### src/rtl/fetch_pkg.sv
// Shared defaults and helpers for the warp fetch unit.
// Fetch entries are packed {kill, warp, pc, inst}, MSB first.
package fetch_pkg;

  localparam int INST_WIDTH_DEF = 16;
  localparam int PC_WIDTH_DEF   = 8;

  function automatic int clog2(input int n);
    int r;
    r = 0;
    for (int i = 0; i < 32; i++) begin
      if ((1 << r) < n) r++;
    end
    return r;
  endfunction

endpackage

### src/rtl/rr_arbiter.sv
// Round-robin arbiter: first requester at or after ptr wins.
// N must be a power of two so the index wraps by truncation.
module rr_arbiter
  import fetch_pkg::*;
#(
  parameter  int N  = 4,
  localparam int PW = clog2(N)
) (
  input  logic [N-1:0]  req,
  input  logic [PW-1:0] ptr,
  output logic [N-1:0]  gnt,
  output logic          any
);

  always_comb begin
    gnt = '0;
    any = 1'b0;
    for (int i = 0; i < N; i++) begin
      if (!any && req[PW'(ptr + PW'(i))]) begin
        gnt[PW'(ptr + PW'(i))] = 1'b1;
        any = 1'b1;
      end
    end
  end

endmodule

### src/rtl/warp_fetch_unit.sv
// Multi-warp fetch: RR issue to a 1-cycle imem, tagged FIFO, per-warp flush.
// Define WARP_FETCH_PERF_EN to add saturating grant/stall counters.
module warp_fetch_unit
  import fetch_pkg::*;
#(
  parameter  int INST_WIDTH = INST_WIDTH_DEF,
  parameter  int PC_WIDTH   = PC_WIDTH_DEF,
  parameter  int NUM_WARPS  = 4,
  parameter  int BUF_DEPTH  = 4,
  localparam int WID_W      = clog2(NUM_WARPS)
) (
  input  logic                          clk,
  input  logic                          rst,
  input  logic [NUM_WARPS-1:0]          fetch_req,
  input  logic [NUM_WARPS*PC_WIDTH-1:0] fetch_pc,
  output logic [NUM_WARPS-1:0]          fetch_ack,
  input  logic [NUM_WARPS-1:0]          flush,
  output logic                          mem_rd_en,
  output logic [PC_WIDTH-1:0]           mem_rd_addr,
  input  logic [INST_WIDTH-1:0]         mem_rd_data,
  output logic                          out_valid,
  input  logic                          out_ready,
  output logic [INST_WIDTH-1:0]         out_inst,
  output logic [PC_WIDTH-1:0]           out_pc,
  output logic [WID_W-1:0]              out_warp
`ifdef WARP_FETCH_PERF_EN
  ,
  output logic [31:0]                   perf_fetches,
  output logic [31:0]                   perf_stall
`endif
);

  localparam int PTR_W = clog2(BUF_DEPTH);
  localparam int CNT_W = PTR_W + 1;

  typedef struct packed {
    logic                  kill;
    logic [WID_W-1:0]      warp;
    logic [PC_WIDTH-1:0]   pc;
    logic [INST_WIDTH-1:0] inst;
  } entry_t;

  entry_t              buf_q [BUF_DEPTH];
  entry_t              buf_d [BUF_DEPTH];
  logic [PTR_W-1:0]    wr_ptr_q, wr_ptr_d;
  logic [PTR_W-1:0]    rd_ptr_q, rd_ptr_d;
  logic [CNT_W-1:0]    cnt_q, cnt_d;
  logic                infl_q, infl_d;
  logic [PC_WIDTH-1:0] infl_pc_q, infl_pc_d;
  logic [WID_W-1:0]    infl_warp_q, infl_warp_d;
  logic [WID_W-1:0]    rr_q, rr_d;

  logic [NUM_WARPS-1:0] eligible;
  logic [NUM_WARPS-1:0] gnt;
  logic                 any;
  logic                 can_issue;
  logic                 grant;
  logic [WID_W-1:0]     g_idx;
  logic [PC_WIDTH-1:0]  sel_pc;
  logic                 push;
  logic                 pop;
  logic                 present;
  entry_t               head;

  assign eligible = fetch_req & ~flush;

  rr_arbiter #(.N(NUM_WARPS)) u_arb (
    .req (eligible),
    .ptr (rr_q),
    .gnt (gnt),
    .any (any)
  );

  // Registered count only, so out_ready never reaches fetch_ack.
  assign can_issue = ((CNT_W+1)'(cnt_q) + (CNT_W+1)'(infl_q))
                     < (CNT_W+1)'(BUF_DEPTH);
  assign grant     = any && can_issue && !rst;

  always_comb begin
    g_idx = '0;
    for (int i = 0; i < NUM_WARPS; i++) begin
      if (gnt[i]) g_idx = WID_W'(i);
    end
  end

  assign sel_pc = fetch_pc[g_idx*PC_WIDTH +: PC_WIDTH];

  assign head    = buf_q[rd_ptr_q];
  assign present = (cnt_q != '0);
  assign push    = infl_q && !flush[infl_warp_q];
  assign pop     = present && (head.kill || out_ready);

  always_comb begin
    fetch_ack   = grant ? gnt : '0;
    mem_rd_en   = grant;
    mem_rd_addr = grant ? sel_pc : '0;
    out_valid   = present && !head.kill;
    out_inst    = out_valid ? head.inst : '0;
    out_pc      = out_valid ? head.pc : '0;
    out_warp    = out_valid ? head.warp : '0;
  end

  always_comb begin
    for (int i = 0; i < BUF_DEPTH; i++) begin
      buf_d[i]      = buf_q[i];
      buf_d[i].kill = buf_q[i].kill | flush[buf_q[i].warp];
    end
    if (push) begin
      buf_d[wr_ptr_q].kill = 1'b0;
      buf_d[wr_ptr_q].warp = infl_warp_q;
      buf_d[wr_ptr_q].pc   = infl_pc_q;
      buf_d[wr_ptr_q].inst = mem_rd_data;
    end
    wr_ptr_d    = wr_ptr_q + PTR_W'(push);
    rd_ptr_d    = rd_ptr_q + PTR_W'(pop);
    cnt_d       = cnt_q + CNT_W'(push) - CNT_W'(pop);
    infl_d      = grant;
    infl_pc_d   = grant ? sel_pc : infl_pc_q;
    infl_warp_d = grant ? g_idx : infl_warp_q;
    rr_d        = grant ? WID_W'(g_idx + 1'b1) : rr_q;
  end

  always_ff @(posedge clk) begin
    if (rst) begin
      for (int i = 0; i < BUF_DEPTH; i++) buf_q[i] <= '0;
      wr_ptr_q    <= '0;
      rd_ptr_q    <= '0;
      cnt_q       <= '0;
      infl_q      <= 1'b0;
      infl_pc_q   <= '0;
      infl_warp_q <= '0;
      rr_q        <= '0;
    end else begin
      for (int i = 0; i < BUF_DEPTH; i++) buf_q[i] <= buf_d[i];
      wr_ptr_q    <= wr_ptr_d;
      rd_ptr_q    <= rd_ptr_d;
      cnt_q       <= cnt_d;
      infl_q      <= infl_d;
      infl_pc_q   <= infl_pc_d;
      infl_warp_q <= infl_warp_d;
      rr_q        <= rr_d;
    end
  end

`ifdef WARP_FETCH_PERF_EN
  logic [31:0] perf_fetches_q, perf_fetches_d;
  logic [31:0] perf_stall_q, perf_stall_d;
  logic        stall;

  assign stall = (|eligible) && !can_issue;

  always_comb begin
    perf_fetches_d = perf_fetches_q;
    perf_stall_d   = perf_stall_q;
    if (grant && !(&perf_fetches_q)) perf_fetches_d = perf_fetches_q + 32'd1;
    if (stall && !(&perf_stall_q))   perf_stall_d   = perf_stall_q + 32'd1;
  end

  always_ff @(posedge clk) begin
    if (rst) begin
      perf_fetches_q <= '0;
      perf_stall_q   <= '0;
    end else begin
      perf_fetches_q <= perf_fetches_d;
      perf_stall_q   <= perf_stall_d;
    end
  end

  assign perf_fetches = perf_fetches_q;
  assign perf_stall   = perf_stall_q;
`endif

endmodule
### config.mk
export PLATFORM = ihp-sg13g2
export DESIGN_NAME = warp_fetch_unit
export DESIGN_NICKNAME = d
export VERILOG_FILES = /design/src/rtl/fetch_pkg.sv /design/src/rtl/rr_arbiter.sv /design/src/rtl/warp_fetch_unit.sv
export SDC_FILE = /design/constraint.sdc
export NUM_CORES = 1
export LEC_CHECK = 0
export BUFFER_PORTS_ARGS = -buffer_cell sg13g2_buf_2
export CORE_ASPECT_RATIO = 0.6
export CORE_MARGIN = 22
export CORE_UTILIZATION = 58
export CTS_CLUSTER_SIZE = 5
export DETAILED_ROUTE_END_ITERATION = 8
export PLACE_DENSITY = 0.81
export SETUP_SLACK_MARGIN = 0.2
export SLEW_MARGIN = 10
export SYNTH_ARGS = -nofsm -noshare
export SYNTH_HDL_FRONTEND = slang
export SYNTH_SLANG_ARGS = --single-unit
### constraint.sdc
create_clock -name clk -period 3.39 [get_ports clk]
set_input_delay 0.339 -clock clk [delete_from_list [all_inputs] [get_ports clk]]
set_output_delay 0.339 -clock clk [all_outputs]
set_load 0.05 [all_outputs]
**Yosys cells after proc, flatten, opt, wreduce, memory -nomap -nowiden**

Memory sizes are Yosys's and may differ from the RTL's. A register that Yosys moved wholly into a read port is not among the register bits.
Index checks and enable logic that the tools add are counted.

- Flip-flop bits (word level): 20
- Latch bits: 0
- RAM bits: 108
- Memory bits (read-only): 0
- Input bits: 59
- Output and inout port bits: 40
- Word-level logic and storage cells: 132
- Memories: 1

- $add $sub $neg: 9
- Multiply operators: 0
- Div/mod/pow operators: 0
- Magnitude comparators: 16
- Equality and inequality tests: 0
- Shift-type cells: 1
- Mux-type cells: 63
- Bitwise gates (word level): 14
- Reductions and logical operators: 21

Memory list:

| name | depth | width | rd ports | clocked after memory_dff | wr ports | line | RTL |
|---|---|---|---|---|---|---|---|
| buf_q | 4 | 27 | 5 | 1 | 4 | warp_fetch_unit.sv:43 | `entry_t buf_q [BUF_DEPTH];` |

Operators by type and width:

| cell | count |
|---|---|
| 108-bit bitwise mux | 4 |
| 27-bit demux with 2-bit select | 4 |
| 27-bit 2-to-1 mux | 5 |
| 108-bit 2-to-1 mux | 1 |
| 16-bit 2-to-1 mux | 2 |
| 32-bit by 6-bit indexed part select with 8-bit output | 1 |
| 2-bit by 3-bit < comparator with 1-bit output (second input constant) | 9 |
| 26-bit 2-to-1 mux | 1 |
| 24-bit 2-to-1 mux | 1 |
| 1-bit 2-to-1 mux | 21 |
| 4-bit 2-to-1 mux | 5 |
| 1-bit binary-select mux with 2-bit select | 9 |
| 8-bit 2-to-1 mux | 2 |
| 1-bit logical AND | 13 |
| 4-bit OR | 3 |
| 1-bit demux with 2-bit select | 4 |
| 2-bit by 1-bit greater-or-equal comparator with 1-bit output (second input constant) | 4 |
| 2-bit 2-to-1 mux | 4 |
| 1-bit OR | 8 |
| 1-bit zero test | 6 |
| 2-bit by 1-bit adder with 2-bit output | 2 |
| 2-bit by 1-bit adder with 2-bit output (second input constant) | 2 |
| 2-bit adder (second input constant) | 2 |
| 3-bit by 1-bit adder with 4-bit output | 1 |
| 10 further kinds | 10 |

**Longest topological paths before layout**

Gate-level depths: netlist of the first run.

- Depth after elaboration: 19
- Mapped depth: 10
- Depth with buffers taken out: 6

**Hierarchy**

Synthesis of the first run repeated with hierarchy kept, for this count alone.

- Cells, all modules: 652
- Area total of the unflattened synthesis: 13141.6 µm²

By module, submodules not included:

| module | instances | cells an instance | area each (µm²) | seq. area each (µm²) |
|---|---|---|---|---|
| warp_fetch_unit | 1 | 631 | 12942.1 | 6270.6 |
| rr_arbiter | 1 | 21 | 199.5 | 0.0 |

**Worst setup path after synthesis of the first run**

OpenSTA, ideal clock, no wires.

- Path kind: input-to-output
- Start: in flush[1]
- End: out fetch_ack[3]
- Arrival time: 1515 ps
- Slack: 1536 ps
- Cell stages on the path: 6
- Path buffers: 2
- Path through: buf_4 -> nand2b_2 -> nand3_1 -> o21ai_1 -> buf_2 -> nor4_1

- Word-level cells in the longest chain between the ends: 17

Ends and longest elaborated chain:

| item | line | RTL |
|---|---|---|
| start, declared | warp_fetch_unit.sv:17 | `input logic [NUM_WARPS-1:0] flush,` |
| 4-bit NOT * | warp_fetch_unit.sv:65 | `assign eligible = fetch_req & ~flush;` |
| 4-bit bitwise AND * | warp_fetch_unit.sv:65 |  |
| 1-bit binary-select mux with 2-bit select | rr_arbiter.sv:19 | `if (!any && req[PW'(ptr + PW'(i))]) begin` |
| 1-bit 2-to-1 mux (implied by the code) | rr_arbiter.sv:19 |  |
| 1-bit 2-to-1 mux | rr_arbiter.sv:19 |  |
| 1-bit zero test | rr_arbiter.sv:19 |  |
| 1-bit logical AND | rr_arbiter.sv:19 |  |
| 1-bit 2-to-1 mux | rr_arbiter.sv:19 |  |
| 1-bit zero test | rr_arbiter.sv:19 |  |
| 1-bit logical AND | rr_arbiter.sv:19 |  |
| 1-bit 2-to-1 mux | rr_arbiter.sv:19 |  |
| 1-bit zero test | rr_arbiter.sv:19 |  |
| 1-bit logical AND | rr_arbiter.sv:19 |  |
| 1-bit 2-to-1 mux | rr_arbiter.sv:19 |  |
| 1-bit logical AND (2 in series) | warp_fetch_unit.sv:77 | `assign grant = any && can_issue && !rst;` |
| 4-bit 2-to-1 mux * | warp_fetch_unit.sv:94 | `fetch_ack = grant ? gnt : '0;` |
| end, declared | warp_fetch_unit.sv:16 | `output logic [NUM_WARPS-1:0] fetch_ack,` |

Mark *: on every way between the ends. The rest lies on a longest branch, timed or not. The select of a mux whose other input is x is not followed.

==> results of run 1 <==
-- metal layers --
metal / GRT usage / vias up / part of all wire
Metal1: - / 3016 / -
Metal2: 0.235 / 2589 / 0.54
Metal3: 0.146 / 107 / 0.44
Metal4: 0.000344 / 0 / 0.023
Metal5: 0 / - / 0
-- power by group through the flow --
stage	clock network (mW)	registers [mW]	logic (mW)
floorplan	0	2.25	0.685
global placement	0	2.30	0.735
detailed placement	0	2.30	0.747
CTS	1.96	2.29	0.753
global route	2.03	2.30	0.809
finish	1.96	2.29	0.753
-- final timing paths --
check                                    from  slack [ns]                        end  cells past startpoint
hold / removal                            rst        0.16       rr_q[1]$_SDFFE_PP0P_                      2
setup reg to reg  infl_warp_q[0]$_SDFFE_PP0P_        1.52  buf_q[0][21]$_SDFFE_PP0P_                      9
hold reg to reg     buf_q[2][14]$_SDFFE_PP0P_        0.30  buf_q[2][14]$_SDFFE_PP0P_                      2
setup / recovery       rd_ptr_q[0]$_SDFF_PP0_        0.92                  out_pc[5]                      6
-- cell type report --
type	count	area [um2]	area share
repair buffers	163	1360	0.0854
flip-flops and latches	128	6270	0.394
inverters	14	76.2	0.00478
tie cells	128	929	0.0583
clock buffers	49	1500	0.0944
multi-input cells	530	5790	0.364
-- sequential cells by signal, indices dropped and copies added, names as in the netlist --
| name | flops |
|---|---|
| rd_ptr_q | 2 |
| buf_q | 108 |
| infl_warp_q | 2 |
| cnt_q | 3 |
| infl_q | 1 |
| wr_ptr_q | 2 |
| rr_q | 2 |
| infl_pc_q | 8 |
-- cell families (layout without fill, tap and decap cells) --
logic type / Yosys count / after routing / synth area share
AOI/OAI and AO/OA: 136 / 136 / 0.112
xor gates and xnor gates: 7 / 7 / 0.00770
and+or+nand+nor: 347 / 347 / 0.216
DFF: 128 / 128 / 0.475
other: 1 / 128 / 0.000550
muxes: 40 / 40 / 0.103
buffers and inverters: 78 / 226 / 0.0851
-- cells in the final DEF, fill, tap and decap left out, types with 2 or more instances in the layout --
cell	instances
nand3_1	13
and2_2	2
and2_1	34
nand2b_1	6
nor2b_2	4
xnor2_1	6
tiehi	128
buf_1	65
nor2b_1	8
nor4_1	2
buf_16	16
buf_8	33
inv_1	14
mux4_1	32
nor2_1	27
nand2_2	39
a21oi_1	74
a221oi_1	3
mux2_1	8
a21oi_2	39
a21o_1	2
buf_2	98
o21ai_1	17
nor3_1	7
dfrbpq_1	128
and3_1	2
nand2_1	198
-- per-stage QoR --
step	total power [mW]	utilization	cells	cell area, um2	hold slack [ns]
finish	5.00	0.723	1012	15900	0.161
global placement	3.03	0.654	963	14400	0.286
global route	5.14	0.723	1012	15900	0.140
detailed placement	3.05	0.654	963	14400	0.290
floorplan	2.93	-	864	14100	0.277
CTS	5.00	0.723	1012	15900	0.146
==> metrics.csv, run 1 <==
stage,metric,value,unit
critical_path,max incr delay on CP,0.33,ns
detailed_routing,DRT Pass-1 Iters,5,
floorplanning,initial cell density of the core,0.598,
timing,relative slew slack,0.826,
pwr,Pint,3.95,mW
detailed_routing,via/cell ratio,5.64,
cts,CTS tree,done,
run,Max-Cap Viols,0,
synthesis,Post-synth top cells,"nand2_1, dfrbpq_1, a21oi_1",
critical_path,CP Capture Type,output port,
synthesis,synth top area cells,"dfrbpq_1, nand2_1, mux4_1",
layout,Area Growth Syn to Fin,20.8,%
synthesis,Mapped Area,13200,um2
global_routing,total track usage,0.0927,
layout,# nets final,1073,
global_routing,vias in the first global route,6008,
timing,RSZ-0062 raised after global routing,false,
detailed_routing,routed length on Metal3,11600,um
synthesis,Yosys top cell area share,0.475,
cts,CTS Hold Bufs,0,
pwr,Comb pwr share,0.151,
critical_path,kind of critical path,flip-flop to output port,
synthesis,Yosys cell types,35,
critical_path,Crit Path Max Fanout,8,
timing,max-fanout violation count,1,
synthesis,main flop type after synthesis,dfrbpq_1,
cts,H-Tree Depth,5,
floorplanning,Die W,239,um
layout,share of cells above drive strength 1,0.229,
floorplanning,Die Ht,161,um
floorplanning,I/O pin count,99,
critical_path,"slowest stage cell, crit path",buf_1,
pwr,sw power,1.05,mW
worst_hold_path,Hold WC Path Type,input port to flip-flop,
timing,actual slew at the worst max-slew pin,0.436,ns
synthesis,"count leader, synth",nand2_1,
timing,Post-Route Setup TNS,0,ns
floorplanning,Die Area,38400,um2
cts,cts repair resizes,0,
cts,Root Buffer,buf_8,
synthesis,cell taking the most area after synthesis,dfrbpq_1,
detailed_routing,Initial DRC Count,344,
timing,max-slew violation count,0,
detailed_routing,Remaining DRCs,0,
pwr,Worst IR Drop VDD,21.7,mV
cts,clk buf depth,3,
synthesis,sequential share of the synthesized area,0.475,
floorplanning,# rows,30,
floorplanning,core area,22000,um2
detailed_routing,Metal2 Wirelength,14300,um
detailed_routing,Antenna Violating Nets Remaining,0,
timing,period utilisation layout,0.730,
timing,Fin. Hold Viols,0,
synthesis,Seq cells post-synth,128,
critical_path,WP buf/inv,4,
cts,latest clock arrival within the worst-skew pair,0.36,ns
synthesis,Post-Syn Instances,737,
pwr,power per cell area,314,nW/um2
pwr,Pleak,486,nW
cts,clock sinks,128,
detailed_routing,WL per Instance,26.2,um
detailed_routing,Metal4 WL,621,um
floorplanning,num tapcells,0,
timing,f_max,404,MHz
layout,antenna cell count,0,
timing,minimum clock period,2.47,ns
placement,gp weighted congestion,0.512,
detailed_routing,final WL,26500,um
critical_path,crit path cell chain,buf_1 -> buf_1 -> buf_1 -> mux4_1 -> and2_1 -> buf_2,
pwr,sw frac,0.210,
timing,Worst Skew,0.00487,ns
critical_path,"delay-heaviest family, CP",buffers and inverters,
status,failing checks,max-fanout violations,
placement,port buffer count,98,
cts,CTS Buf Count,49,
synthesis,per-instance average area after synthesis,17.9,um2
timing,PnR worst setup slack,0.917,ns
pwr,Clk pwr share,0.392,
critical_path,cell with the most instances on the worst path,buf_1,
global_routing,antenna violations before repair,0,
global_routing,largest net degree at the start of global routing,17,
critical_path,Worst Setup Start Kind,flip-flop,
pwr,register share of total power,0.457,
synthesis,warnings from Yosys,1,
global_routing,GRT overflow,0,
placement,HPWL Detailed,19700,um
placement,Post-Place Setup Slack,1.00,ns
cts,post-CTS setup buffers,0,
timing,final setup violating endpoints,0,
critical_path,CP Data Arrival Time,2.13,ns
cts,"Clk pin slew, worst setup/hold paths",0.02,ns
status,status,"complete, but fails checks",
critical_path,Critical Path RT,3.05,ns
layout,filler instances,979,
detailed_routing,total number of vias,5712,
global_routing,first-pass GRT wire length,41800,um
Note: power is estimated with default switching activity, not from simulation.
==> inputs of run 2 (changes only) <==
- ABC_AREA: not set -> 1
- clock period: 3.39 -> 2.5 ns (I/O delays scaled with it)
==> metrics.csv, run 2 <==
stage,metric,value,unit
synthesis,sequential share of the synthesized area,0.482,
synthesis,Yosys cell types,30,
critical_path,CP Data Arrival Time,2.04,ns
timing,actual slew at the worst max-slew pin,0.403,ns
global_routing,total track usage,0.0965,
pwr,Worst IR Drop VDD,15.3,mV
layout,"most common cell after layout, fill and taps aside",a21oi_1,
cts,CTS Buf Count,49,
layout,final non-filler cell total,1264,
timing,period utilisation layout,0.914,
critical_path,r2r startpoint,rr_q[0]$_SDFFE_PP0P_,
critical_path,crit path cell chain,xnor2_1 -> o21ai_1 -> nand3_1 -> and2_2 -> nand2_2 -> nand2_2 -> nand3_1 -> nand2_2 -> buf_8,
layout,largest registers,"buf_q: 108 flops, infl_pc_q: 8 flops, cnt_q: 3 flops",
layout,Area Growth Syn to Fin,30.6,%
floorplanning,I/O pin count,99,
detailed_routing,final WL,29300,um
floorplanning,Die W,237,um
critical_path,R2R cell count,18,
cts,latest clock arrival within the worst-skew pair,0.37,ns
synthesis,Post-Syn Instances,924,
floorplanning,initial cell density of the core,0.594,
cts,clock sinks,128,
global_routing,antenna violations before repair,0,
synthesis,per-instance average area after synthesis,14.1,um2
floorplanning,core area,21900,um2
timing,Fin. Hold Viols,0,
detailed_routing,Remaining DRCs,0,
placement,gp weighted congestion,0.489,
global_routing,GRT overflow,0,
pwr,Comb pwr share,0.332,
layout,area occupied by multi-input gates,5400,um2
placement,Inst Count DP,1170,
detailed_routing,Antenna Violating Nets Remaining,0,
worst_hold_path,hold path endpoint,rr_q[0]$_SDFFE_PP0P_,
global_routing,vias in the first global route,6920,
pwr,register share of total power,0.371,
synthesis,warnings from Yosys,1,
cts,"Clk pin slew, worst setup/hold paths",0.02,ns
synthesis,Post-synth top cells,"a21oi_1, o21ai_1, inv_1",
pwr,sw frac,0.319,
timing,RSZ-0062 raised after global routing,true,
critical_path,"slowest stage cell, crit path",o21ai_1,
layout,share of cells above drive strength 1,0.187,
layout,max reg flops,108,
timing,Post-Route Setup TNS,0,ns
placement,Post-Place Setup Slack,0.377,ns
layout,Sequential Area,6270,um2
floorplanning,num tapcells,0,
critical_path,kind of critical path,flip-flop to output port,
synthesis,"count leader, synth",a21oi_1,
detailed_routing,WL per Instance,23.2,um
critical_path,Crit Path Max Fanout,8,
global_routing,first-pass GRT wire length,43600,um
synthesis,main flop type after synthesis,dfrbpq_1,
critical_path,CP Capture Type,output port,
status,failing checks,max-fanout violations,
layout,highest-count cells in the layout ignoring fill and taps,"a21oi_1, o21ai_1, inv_1",
floorplanning,# rows,30,
floorplanning,Die Area,38000,um2
timing,minimum clock period,2.29,ns
synthesis,Seq cells post-synth,128,
critical_path,cell with the most instances on the worst path,nand2_2,
pwr,power per cell area,527,nW/um2
synthesis,synth top area cells,"dfrbpq_1, a21oi_1, o21ai_1",
timing,max-slew violation count,0,
pwr,sw power,2.85,mW
placement,HPWL Detailed,20600,um
pwr,Pleak,433,nW
timing,WHS,0.0906,ns
pwr,Clk pwr share,0.297,
worst_hold_path,Hold WC Path Type,input port to flip-flop,
layout,antenna cell count,0,
synthesis,Yosys top cell area share,0.482,
timing,max-fanout violation count,1,
detailed_routing,via/cell ratio,5.69,
placement,port buffer count,98,
timing,final setup violating endpoints,0,
worst_hold_path,Hold Crit Start,rst,
detailed_routing,total number of vias,7189,
detailed_routing,DRT Pass-1 Iters,4,
timing,f_max,438,MHz
cts,clk buf depth,3,
critical_path,max incr delay on CP,0.31,ns
synthesis,Mapped Area,13000,um2
pwr,Pint,6.08,mW
layout,filler instances,924,
pwr,Pwr Total,8.94,mW
layout,# nets final,1325,
global_routing,largest net degree at the start of global routing,17,
worst_hold_path,Hold Crit Depth,2,
status,status,"complete, but fails checks",
floorplanning,Die Ht,160,um
synthesis,cell taking the most area after synthesis,dfrbpq_1,
timing,PnR worst setup slack,0.214,ns
critical_path,Worst Setup Start Kind,flip-flop,
detailed_routing,Initial DRC Count,486,
layout,most flop-heavy register,buf_q,
critical_path,Critical Path RT,2.25,ns
timing,relative slew slack,0.839,
cts,Root Buffer,buf_8,
cts,CTS tree,done,
critical_path,r2r endpoint,infl_pc_q[0]$_SDFFE_PP0P_,
timing,Worst Skew,0.0102,ns
cts,H-Tree Depth,5,
run,Max-Cap Viols,0,
critical_path,Worst R2R Setup Slack,0.23,ns
[run 2: cells by family after synthesis]
group / synth area share
simple gates: 0.148
buf+inv: 0.106
compound gates: 0.257
other cells: 0.000558
flops: 0.482
xor+xnor: 0.00558
[run 2: area by class of cell]
type                            instances  share of cell area
Sequential cell                       128               0.370
Clock buffer                           49              0.0886
Inverter                              147              0.0491
Multi-Input combinational cell        584               0.318
Timing Repair Buffer                  228               0.120
Tie cell                              128              0.0547
[run 2: metal layers]
layer	part of all wire	track usage	wire (um)	vias up
Metal2	0.53	0.242	15400	3260
Metal5	0.000068	0	2	-
Metal1	-	-	-	3696
Metal4	0.047	0.00184	1380	2
Metal3	0.43	0.152	12500	231
[run 2: worst max path at each step]
stage | from | end | slack [ns] | cells past startpoint
floorplan | rr_q[0]$_SDFFE_PP0P_ | fetch_ack[0] | 0.78 | 12
global placement | rr_q[0]$_SDFFE_PP0P_ | mem_rd_addr[5] | 0.48 | 16
detailed placement | rr_q[0]$_SDFFE_PP0P_ | mem_rd_addr[0] | 0.38 | 11
CTS | rr_q[0]$_SDFFE_PP0P_ | mem_rd_addr[0] | 0.19 | 15
global route | rr_q[0]$_SDFFE_PP0P_ | mem_rd_addr[3] | 0.02 | 10
finish | rr_q[0]$_SDFFE_PP0P_ | mem_rd_addr[3] | 0.21 | 9
[run 2: critical path, delay by kind of cell, from the launching register on]
family	cells	cell delay, ns
buffers and inverters	1	0.11
XOR/XNOR	1	0.17
AO/OA/AOI/OAI	1	0.31
flip-flops	1	0.27
AND/OR/NAND/NOR	6	0.80
[run 2: stage by stage]
step	utilization	instance area, um2
after floorplan	-	13900
after global placement	0.680	14900
after detailed placement	0.680	14900
after CTS	0.750	16400
after global routing	0.776	17000
final	0.776	17000
[run 2: power groups by stage]
stage | clock network (mW) | logic (mW) | registers [mW]
after global placement | 0 | 2.48 | 3.33
after CTS | 2.65 | 2.58 | 3.31
final | 2.65 | 2.97 | 3.32
after floorplan | 0 | 1.87 | 3.29
after detailed placement | 0 | 2.53 | 3.33
after global routing | 2.76 | 3.21 | 3.34
[run 2: what timing repair did]
item                                    CTS  global route
hold buffers                              0             0
setup buffers                             0            45
gates resized for setup                   7            40
pin swaps                                 0            27
endpoints found under the setup margin    8             8
==> inputs of run 3 (changes only) <==
- BUFFER_PORTS_ARGS: -buffer_cell sg13g2_buf_2 -> not set
- DONT_BUFFER_PORTS: not set -> 1
- PLACE_DENSITY: 0.81 -> 0.76
==> metrics.csv, run 3 (synthesis gave the netlist of run 2 again) <==
stage,metric,value,unit
status,status,"complete, but fails checks",
status,failing checks,max-fanout violations,
critical_path,CP Data Arrival Time,2.06,ns
layout,# nets final,1268,
layout,final non-filler cell total,1207,
cts,H-Tree Depth,5,
timing,RSZ-0062 raised after global routing,true,
placement,port buffer count,0,
floorplanning,Die Area,38000,um2
cts,clock sinks,128,
pwr,Worst IR Drop VDD,7.19,mV
detailed_routing,total number of vias,6796,
timing,max-fanout violation count,1,
critical_path,WP buf/inv,8,
detailed_routing,final WL,27800,um
timing,period utilisation layout,0.923,
pwr,power per cell area,530,nW/um2
critical_path,Worst Setup Start Kind,flip-flop,
cts,CTS Buf Count,49,
critical_path,Critical Path RT,2.25,ns
floorplanning,core area,21900,um2
placement,Inst Count DP,1101,
critical_path,max incr delay on CP,0.27,ns
cts,latest clock arrival within the worst-skew pair,0.36,ns
detailed_routing,Remaining DRCs,0,
critical_path,WP depth,17,
timing,Post-Route Setup TNS,0,ns
critical_path,r2r endpoint,rr_q[1]$_SDFFE_PP0P_,
critical_path,Worst R2R Setup Slack,0.20,ns
timing,Worst Skew,0.00482,ns
critical_path,"delay-heaviest family, CP",simple AND/OR/NAND/NOR gates,
timing,relative slew slack,0.867,
layout,largest registers,"buf_q: 108 flops, infl_pc_q: 8 flops, cnt_q: 3 flops",
pwr,Pleak,455,nW
critical_path,cell with the most instances on the worst path,nand2_2,
global_routing,antenna violations before repair,0,
layout,highest-count cells in the layout ignoring fill and taps,"a21oi_1, o21ai_1, buf_1",
floorplanning,I/O pin count,99,
cts,CTS tree,done,
worst_hold_path,Hold WC Path Type,input port to flip-flop,
global_routing,total track usage,0.0934,
critical_path,"slowest stage cell, crit path",dfrbpq_2,
floorplanning,# rows,30,
global_routing,GRT overflow,0,
detailed_routing,via/cell ratio,5.63,
timing,final setup violating endpoints,0,
detailed_routing,DRT Pass-1 Iters,4,
global_routing,first-pass GRT wire length,42000,um
layout,area occupied by multi-input gates,5400,um2
layout,max reg flops,108,
detailed_routing,WL per Instance,23.0,um
placement,area post-placement,14300,um2
cts,"Clk pin slew, worst setup/hold paths",0.02,ns
detailed_routing,Initial DRC Count,353,
timing,f_max,434,MHz
critical_path,CP Capture Type,output port,
detailed_routing,Antenna Violating Nets Remaining,0,
critical_path,Crit Path Max Fanout,8,
global_routing,vias in the first global route,6637,
critical_path,worst setup path end,fetch_ack[2],
layout,filler instances,984,
placement,gp weighted congestion,0.485,
critical_path,R2R cell count,26,
floorplanning,Die Ht,160,um
floorplanning,Die W,237,um
layout,Sequential Area,6270,um2
global_routing,largest net degree at the start of global routing,17,
timing,max-slew violation count,0,
run,Max-Cap Viols,0,
layout,share of cells above drive strength 1,0.129,
critical_path,crit path cell chain,inv_8 -> nand2_2 -> nor2_2 -> nor2_2 -> nand2_2 -> inv_4 -> nand3_1 -> buf_2 -> nor2_2 -> nand2_2 -> nand2_2 -> nand2_2 -> buf_1 -> buf_1 -> buf_1 -> buf_1 -> inv_1,
critical_path,kind of critical path,flip-flop to output port,
cts,clk buf depth,3,
floorplanning,initial cell density of the core,0.594,
critical_path,r2r startpoint,rr_q[0]$_SDFFE_PP0P_,
cts,Root Buffer,buf_8,
layout,"most common cell after layout, fill and taps aside",a21oi_1,
layout,antenna cell count,0,
layout,most flop-heavy register,buf_q,
timing,minimum clock period,2.31,ns
critical_path,critical path launch point,rr_q[0]$_SDFFE_PP0P_,
placement,HPWL Detailed,20200,um
layout,Area Growth Syn to Fin,25.6,%
timing,actual slew at the worst max-slew pin,0.334,ns
floorplanning,num tapcells,0,
timing,Fin. Hold Viols,0,
layout,Final Instance Area,16300,um2
-- run 3: cell count changes in the layout (fill, tap and decap cells not counted), moves of 2 or more --
cell	change
buf_1	+21
buf_2	-78
buf_4	+8
buf_8	-9
nand2_1	+2
nand2_2	-2
-- run 3: report_power, final --
group          internal, mW  switching (mW)  total [mW]
Combinational         0.838            1.85        2.69
Sequential             3.19           0.135        3.33
Clock                  1.89           0.754        2.65
-- run 3: metal layers --
metal | vias up | routed length [um] | global-route usage
Metal2 | 3036 | 14700 | 0.224
Metal3 | 175 | 12100 | 0.156
Metal4 | 2 | 912 | 0
Metal5 | - | 12 | 0
Metal1 | 3583 | - | -
-- run 3: how the worst min path moves through the flow --
stage | from | endpoint | slack [ns] | cells after the start
2_1_floorplan | buf_q[0][0]$_SDFFE_PP0P_ | buf_q[0][0]$_SDFFE_PP0P_ | 0.27 | 2
3_3_place_gp | buf_q[3][22]$_SDFFE_PP0P_ | buf_q[3][22]$_SDFFE_PP0P_ | 0.28 | 2
3_5_place_dp | buf_q[0][1]$_SDFFE_PP0P_ | buf_q[0][1]$_SDFFE_PP0P_ | 0.28 | 2
4_1_cts | mem_rd_data[2] | buf_q[0][2]$_SDFFE_PP0P_ | 0.006 | 2
5_1_grt | mem_rd_data[10] | buf_q[1][10]$_SDFFE_PP0P_ | 0.01 | 2
6_report | mem_rd_data[8] | buf_q[0][8]$_SDFFE_PP0P_ | 0.03 | 2
-- run 3: cell type report --
type	instances	area share
tie	128	0.0569
clock buffer	49	0.0921
sequential	128	0.384
inverter	147	0.0510
timing repair buffer	171	0.0854
multi-input combinational	584	0.330
-- run 3: through the flow --
step / hold slack (ns) / utilization / setup slack (ns) / power [mW]
after floorplan: 0.268 / - / 0.775 / 5.15
after global placement: 0.277 / 0.654 / 0.475 / 5.77
after detailed placement: 0.282 / 0.654 / 0.418 / 5.82
after CTS: 0.00649 / 0.724 / 0.203 / 8.49
after global routing: 0.0119 / 0.746 / 0.0469 / 9.06
final: 0.0307 / 0.746 / 0.194 / 8.66
-- run 3: timing repair --
action	CTS	global route
setup endpoints to repair	22	30
hold buffers	1	0
cloned	0	0
resized for setup	6	19
setup buffers	0	56
hold endpoints to repair	7	0
pin swaps	1	23
